===== src/rtl/keypad_scan_sequencer_pkg.sv =====
// keypad_scan_sequencer_pkg
// Shared definitions for the 3x3 keypad scanner: FSM state encoding,
// key/column widths, the idle column drive value and the row decoder.
package keypad_scan_sequencer_pkg;

  localparam int KEY_W    = 4;
  localparam int NUM_COLS = 3;
  localparam logic [NUM_COLS-1:0] COL_IDLE = 3'b111;

  typedef enum logic [1:0] {
    SCAN,
    CONFIRM,
    HELD,
    RELEASE
  } scan_state_t;

  typedef struct packed {
    logic       hit;
    logic [1:0] idx;
  } row_hit_t;

  // A sample is a hit only when exactly one row line is pulled low; no low
  // line or several low lines (ghosting / multi-press) both read as no key.
  function automatic row_hit_t decode_row(input logic [2:0] row_sync);
    row_hit_t r;
    r.hit = 1'b1;
    r.idx = 2'd0;
    case (row_sync)
      3'b110:  r.idx = 2'd0;
      3'b101:  r.idx = 2'd1;
      3'b011:  r.idx = 2'd2;
      default: r.hit = 1'b0;
    endcase
    return r;
  endfunction

endpackage


===== src/rtl/keypad_scan_sequencer_if.sv =====
// keypad_scan_sequencer_if
// Key event handshake between the scanner (master) and its consumer (slave).
//   key       scanner -> consumer  key code {col_idx, row_idx}
//   key_valid scanner -> consumer  event pending, held until accepted
//   key_ack   consumer -> scanner  accept the pending event
//   key_down  scanner -> consumer  a confirmed key is currently held
//   overrun   scanner -> consumer  sticky, a confirmed press was dropped
interface keypad_scan_sequencer_if;
  import keypad_scan_sequencer_pkg::*;

  logic [KEY_W-1:0] key;
  logic             key_valid;
  logic             key_ack;
  logic             key_down;
  logic             overrun;

  modport master (
    output key,
    output key_valid,
    output key_down,
    output overrun,
    input  key_ack
  );

  modport slave (
    input  key,
    input  key_valid,
    input  key_down,
    input  overrun,
    output key_ack
  );

endinterface


===== src/rtl/keypad_scan_sequencer_scan_tick.sv =====
// scan_tick
// Column dwell timer. Counts 0..DIV-1 and pulses tick for the one cycle the
// count sits at DIV-1. Held at 0 while disabled or cleared.
//   clk     system clock
//   clear   synchronous active-high reset
//   enable  count enable
//   tick    one-cycle pulse at the end of each dwell
module scan_tick #(
  parameter int DIV = 5000
) (
  input  logic clk,
  input  logic clear,
  input  logic enable,
  output logic tick
);

  localparam int CW = (DIV > 2) ? $clog2(DIV) : 1;
  localparam logic [CW-1:0] LAST = CW'(DIV - 1);

  logic [CW-1:0] count;

  always_ff @(posedge clk) begin
    if (clear || !enable) begin
      count <= '0;
    end else if (count == LAST) begin
      count <= '0;
    end else begin
      count <= count + CW'(1);
    end
  end

  assign tick = enable && (count == LAST);

endmodule


===== src/rtl/keypad_scan_sequencer.sv =====
// keypad_scan_sequencer
// Scans a 3x3 active-low keypad one column at a time, debounces presses and
// releases, and hands confirmed presses to a consumer over a valid/ack
// handshake with overrun reporting.
//   clk     system clock
//   clear   synchronous active-high reset
//   enable  scan enable, low = idle (columns released, FSM parked)
//   row     keypad row sense, active-low, asynchronous
//   column  column drive, active-low, one-hot-low while scanning
//   ev      key event handshake (master side)
module keypad_scan_sequencer
  import keypad_scan_sequencer_pkg::*;
#(
  parameter int SCAN_DIV     = 5000,
  parameter int DEBOUNCE_CNT = 6
) (
  input  logic                 clk,
  input  logic                 clear,
  input  logic                 enable,
  input  logic [2:0]           row,
  output logic [NUM_COLS-1:0]  column,
  keypad_scan_sequencer_if.master ev
);

  localparam int CW = $clog2(DEBOUNCE_CNT + 2);
  // Press is confirmed on the sample that takes the count to DEBOUNCE_CNT+1;
  // release completes on the sample that takes it to DEBOUNCE_CNT.
  localparam logic [CW-1:0] PRESS_LAST   = CW'(DEBOUNCE_CNT);
  localparam logic [CW-1:0] RELEASE_LAST = CW'(DEBOUNCE_CNT - 1);

  logic [2:0]       row_meta;
  logic [2:0]       row_sync;
  logic             tick;
  scan_state_t      state;
  logic [1:0]       col_idx;
  logic [1:0]       col_next;
  logic [CW-1:0]    match_cnt;
  logic [KEY_W-1:0] cand;
  logic [KEY_W-1:0] sample_key;
  row_hit_t         sample;
  logic             match;
  logic             post;

  scan_tick #(.DIV(SCAN_DIV)) u_scan_tick (
    .clk    (clk),
    .clear  (clear),
    .enable (enable),
    .tick   (tick)
  );

  // Two-flop synchronizer; idles at all-released so reset never looks like a key.
  always_ff @(posedge clk) begin
    if (clear) begin
      row_meta <= 3'b111;
      row_sync <= 3'b111;
    end else begin
      row_meta <= row;
      row_sync <= row_meta;
    end
  end

  assign sample     = decode_row(row_sync);
  assign sample_key = {col_idx, sample.idx};
  assign match      = sample.hit && (sample_key == cand);
  assign col_next   = (col_idx == 2'(NUM_COLS - 1)) ? 2'd0 : col_idx + 2'd1;
  assign post       = tick && (state == CONFIRM) && match && (match_cnt == PRESS_LAST);
  assign column     = enable ? ~(3'b001 << col_idx) : COL_IDLE;

  // Scan/debounce FSM. col_idx stays frozen outside SCAN so the same column
  // remains driven while a candidate key is being confirmed or held.
  always_ff @(posedge clk) begin
    if (clear) begin
      state       <= SCAN;
      col_idx     <= 2'd0;
      match_cnt   <= '0;
      cand        <= '0;
      ev.key_down <= 1'b0;
    end else if (!enable) begin
      state       <= SCAN;
      col_idx     <= 2'd0;
      match_cnt   <= '0;
      ev.key_down <= 1'b0;
    end else if (tick) begin
      case (state)
        SCAN: begin
          if (sample.hit) begin
            cand      <= sample_key;
            match_cnt <= CW'(1);
            state     <= CONFIRM;
          end else begin
            col_idx <= col_next;
          end
        end
        CONFIRM: begin
          if (post) begin
            state       <= HELD;
            match_cnt   <= '0;
            ev.key_down <= 1'b1;
          end else if (match) begin
            match_cnt <= match_cnt + CW'(1);
          end else begin
            state     <= SCAN;
            match_cnt <= '0;
            col_idx   <= col_next;
          end
        end
        HELD: begin
          ev.key_down <= 1'b1;
          if (!sample.hit) begin
            state     <= RELEASE;
            match_cnt <= CW'(1);
          end
        end
        RELEASE: begin
          if (sample.hit) begin
            state     <= HELD;
            match_cnt <= '0;
          end else if (match_cnt >= RELEASE_LAST) begin
            state       <= SCAN;
            match_cnt   <= '0;
            col_idx     <= col_next;
            ev.key_down <= 1'b0;
          end else begin
            match_cnt <= match_cnt + CW'(1);
          end
        end
        default: state <= SCAN;
      endcase
    end
  end

  // Event handshake. A post while an unaccepted event is pending is dropped
  // and flagged; an ack in the same cycle frees the slot so the post lands.
  always_ff @(posedge clk) begin
    if (clear) begin
      ev.key       <= '0;
      ev.key_valid <= 1'b0;
      ev.overrun   <= 1'b0;
    end else if (post) begin
      if (!ev.key_valid || ev.key_ack) begin
        ev.key       <= cand;
        ev.key_valid <= 1'b1;
      end else begin
        ev.overrun <= 1'b1;
      end
    end else if (ev.key_ack && ev.key_valid) begin
      ev.key_valid <= 1'b0;
    end
  end

endmodule


===== src/flat_wrapper.sv =====
// flat-port wrapper written by rule: the top's interface ports become plain ports
module keypad_scan_sequencer_flat import keypad_scan_sequencer_pkg::*;
#(
  parameter int SCAN_DIV     = 5000,
  parameter int DEBOUNCE_CNT = 6
)
  (clk, clear, enable, row, column, ev_key, ev_key_valid, ev_key_down, ev_overrun, ev_key_ack);
  keypad_scan_sequencer_if ev_i ();
  input  logic clk;
  input  logic clear;
  input  logic enable;
  input  logic [2:0] row;
  output logic [NUM_COLS-1:0] column;
  output wire logic [$bits(ev_i.key)-1:0] ev_key;
  output wire logic [$bits(ev_i.key_valid)-1:0] ev_key_valid;
  output wire logic [$bits(ev_i.key_down)-1:0] ev_key_down;
  output wire logic [$bits(ev_i.overrun)-1:0] ev_overrun;
  input wire logic [$bits(ev_i.key_ack)-1:0] ev_key_ack;
  assign ev_key = ev_i.key;
  assign ev_key_valid = ev_i.key_valid;
  assign ev_key_down = ev_i.key_down;
  assign ev_overrun = ev_i.overrun;
  assign ev_i.key_ack = ev_key_ack;
  keypad_scan_sequencer #(.SCAN_DIV(SCAN_DIV), .DEBOUNCE_CNT(DEBOUNCE_CNT)) u_core (.clk(clk), .clear(clear), .enable(enable), .row(row), .column(column), .ev(ev_i));
endmodule

===== config.mk =====
export PLATFORM = asap7
export DESIGN_NAME = keypad_scan_sequencer_flat
export DESIGN_NICKNAME = d
export VERILOG_FILES = /design/src/rtl/keypad_scan_sequencer_pkg.sv /design/src/rtl/keypad_scan_sequencer_if.sv /design/src/rtl/keypad_scan_sequencer_scan_tick.sv /design/src/rtl/keypad_scan_sequencer.sv /design/src/flat_wrapper.sv
export SDC_FILE = /design/constraint.sdc
export NUM_CORES = 1
export LEC_CHECK = 0
export BUFFER_PORTS_ARGS = -buffer_cell BUFx2_ASAP7_75t_R
export CAP_MARGIN = 40
export CELL_PAD_IN_SITES_DETAIL_PLACEMENT = 1
export CELL_PAD_IN_SITES_GLOBAL_PLACEMENT = 1
export CORE_ASPECT_RATIO = 2
export CORE_MARGIN = 2.5
export CORE_UTILIZATION = 40
export CORNER = WC
export DETAILED_ROUTE_END_ITERATION = 10
export PLACE_DENSITY = 0.72
export SLEW_MARGIN = 5
export SYNTH_ARGS = -nofsm -noshare
export SYNTH_HDL_FRONTEND = slang
export SYNTH_SLANG_ARGS = --single-unit

===== constraint.sdc =====
# times in ps, capacitances in fF
create_clock -name clk -period 1000 [get_ports clk]
set_clock_uncertainty 5 [all_clocks]
set_input_delay 100 -clock clk [delete_from_list [all_inputs] [get_ports clk]]
set_output_delay 100 -clock clk [all_outputs]
set_load 2 [all_outputs]

==> impl_metrics.env <==
export IMPL_drive_gt1_share_pct=29.0
export IMPL_power_frac_clock_pct=35.2
export IMPL_cp_end_kind="flop"
export IMPL_die_h_um=16.4
export IMPL_critPathArrivalTime_ps=591
export IMPL_switchingPower_uw=14.0
export IMPL_globalplace_congestion=0.468
export IMPL_internal_power_uw=44.6
export IMPL_p_sw_share_pct=23.7
export IMPL_detail_route_wl_per_cell_um=1.54
export IMPL_ctsHoldBuffers=0
export IMPL_synthTopCellsByArea="DFFHQNx1, AND3x1, NAND2x1"
export IMPL_worstSetupPathType="reg -> reg"
export IMPL_synth_seq_cells=37
export IMPL_worst_setup_path_start_kind="flop"
export IMPL_cts_buffers=5
export IMPL_p_seq_share_pct=59.4
export IMPL_drt_drc_violations_left=0
export IMPL_die_width_um=10.7
export IMPL_drtIter0Drc=25
export IMPL_synth_cell_type_count=27
export IMPL_combPwrFrac_pct=5.3
export IMPL_yosys_area_top_type="DFFHQNx1"
export IMPL_async_flop_share_pct=0
export IMPL_min_period_ps=531
export IMPL_io_buffers=16
export IMPL_clockRootBuffer="BUFx4"
export IMPL_critPathMaxFanout=6
export IMPL_ys_seq_area_share_pct=41.5
export IMPL_maxUsedRoutingLayer="M5"
export IMPL_cts_max_level=2
export IMPL_cap_viol_max_count=0
export IMPL_cts_sinks=37
export IMPL_worstRegToRegCells=7
export IMPL_vias=1683
export IMPL_setup_tns_final_ps=0
export IMPL_slew_limit_headroom_pct=49.3
export IMPL_ir_drop_mv=1.18
export IMPL_setup_ws_ps=469
export IMPL_hold_class="in -> reg"
export IMPL_grt_max_degree=15
export IMPL_cts_resized_gates=0
export IMPL_ant_nets=0
export IMPL_critical_path_required_ps=1060
export IMPL_synth_warnings=1
export IMPL_synth_top_area_share_pct=41.5
export IMPL_track_usage_pct=3.37
export IMPL_dr_pass1_iters=2
export IMPL_min_period_over_period_pct=53.1
export IMPL_synth_area_um2=26.0
export IMPL_drt_wl_total_um=461
export IMPL_routed_via_density=5.63
export IMPL_die_area_um2=176
export IMPL_grt_pass1_vias=1664
export IMPL_cts_setup_buffers=0
export IMPL_outcome="completed"
export IMPL_syn_nets=210
export IMPL_cts_buffer_depth=2
export IMPL_final_nets=223
export IMPL_m2_length_um=161
export IMPL_yosys_top_cells_count="DFFHQNx1, INVx1, AND3x1, NAND2x1, OR3x1"
export IMPL_finalHoldViolCount=0
export IMPL_num_antenna_cells=0
export IMPL_grt_pass1_wl_um=751
export IMPL_io_pins=17
export IMPL_place_ws_ps=470
export IMPL_postSynthCellCount=203
export IMPL_cts_tree="built"
export IMPL_dp_hpwl_um=366
export IMPL_rows=41
export IMPL_post_synth_top_count_cell="DFFHQNx1"
export IMPL_syn_to_final_growth_pct=13.5
export IMPL_wl_m3_um=254
export IMPL_clk_latency_ps=82
export IMPL_clk_pin_slew_ps=36
export IMPL_max_freq_mhz=1880
export IMPL_hold_depth=2
export IMPL_tightest_slew_ps=162
export IMPL_start_util_pct=41.8
export IMPL_p_leak_uw=0.363
export IMPL_core_area_um2=62.2
export IMPL_final_max_slew_viol_count=0
export IMPL_gr_total_overflow=0
export IMPL_power_density_nw_per_um2=2000
export IMPL_ys_flop_type="DFFHQNx1"
export IMPL_wl_m4_um=26
export IMPL_setup_viol=0
export IMPL_avgSynthCellArea_um2=0.128
export IMPL_rsz0062_at_grt="false"
-- cell usage in the layout, fill, tap and decap left out, drive strengths merged, types with 8 or more instances in the layout --
cell    instances
DFFHQN         37
AND2            8
NOR2            9
OA21            8
AO21            9
BUF            22
INV            26
NAND2          17
OR3            16
AND3           18
OAI21           8
-- metal layers --
metal	global-route usage (%)	up-vias
M7	0	-
M1	-	712
M3	7.60	48
M2	5.81	910
M5	1.41	0
M4	1.40	13
M6	0	0
-- registers in the layout (all words and copies together), names as in the netlist --
name and flops:
u_core.u_scan_tick.count 13, u_core.cand 4, u_core.ev.key 4, u_core.match_cnt 3, u_core.row_meta 3, u_core.row_sync 3
u_core.col_idx 2, u_core.state 2, u_core.ev.key_down 1, u_core.ev.key_valid 1, u_core.ev.overrun 1
-- cells by family (layout without fill, tap and decap cells) --
| logic type | Yosys count | in the layout | synth area share (%) |
|---|---|---|---|
| AOI/OAI and AO/OA | 38 | 38 | 16.6 |
| xor gates and xnor gates | 7 | 7 | 4.32 |
| DFF | 37 | 37 | 41.5 |
| adders and majority gates | 1 | 1 | 0.504 |
| and+or+nand+nor | 86 | 86 | 30.0 |
| buffers and inverters | 34 | 48 | 7.12 |
-- power groups by stage --
| stage | combinational [uW] | sequential [uW] | clock [uW] |
|---|---|---|---|
| floorplan | 2.57 | 36.4 | 0 |
| global placement | 3.15 | 36.4 | 0 |
| detailed placement | 3.17 | 36.4 | 0 |
| CTS | 3.18 | 35.0 | 21.4 |
| global route | 3.33 | 35.0 | 22.2 |
| finish | 3.14 | 35.0 | 20.8 |
-- per-stage QoR --
stage / cells / cell area [um^2] / hold slack (ps) / total power [uW] / utilization [%]
after floorplan: 203 / 26.0 / 62.4 / 39.0 / -
after global placement: 291 / 28.8 / 62.6 / 39.6 / 46.3
after detailed placement: 291 / 28.8 / 63.3 / 39.6 / 46.3
after CTS: 299 / 29.5 / 41.4 / 59.6 / 47.5
after global routing: 299 / 29.5 / 39.9 / 60.6 / 47.5
final: 299 / 29.5 / 41.5 / 59.0 / 47.5
-- final timing paths --
kind	start	end	slack [ps]
hold reg to reg	u_core.row_meta[0]	u_core.row_sync[0]	61
setup reg to reg	u_core.u_scan_tick.count[0]	u_core.match_cnt[2]	469
setup / recovery	u_core.u_scan_tick.count[0]	u_core.match_cnt[2]	469
hold / removal	clear	u_core.ev.key[0]	42
-- worst max-delay path, cell delays in order, from the launching register on --
cell and delay [ps]:
DFFHQNx1 108, OR3x1 65, OR4x1 73, OR3x2 72, AO21x1 60, OR4x1 68
NAND2x1 18, AO33x2 43
-- layout make-up --
class                           count  area [um^2]
Fill cell                         453         32.6
Clock inverter                      2        0.175
Tap cell                           82         2.39
Timing Repair Buffer               16         1.17
Inverter                           24         1.05
Multi-Input combinational cell    132         13.4
Clock buffer                        6        0.583
Sequential cell                    37         10.8
No activity file was read; power rests on OpenSTA's default activity.
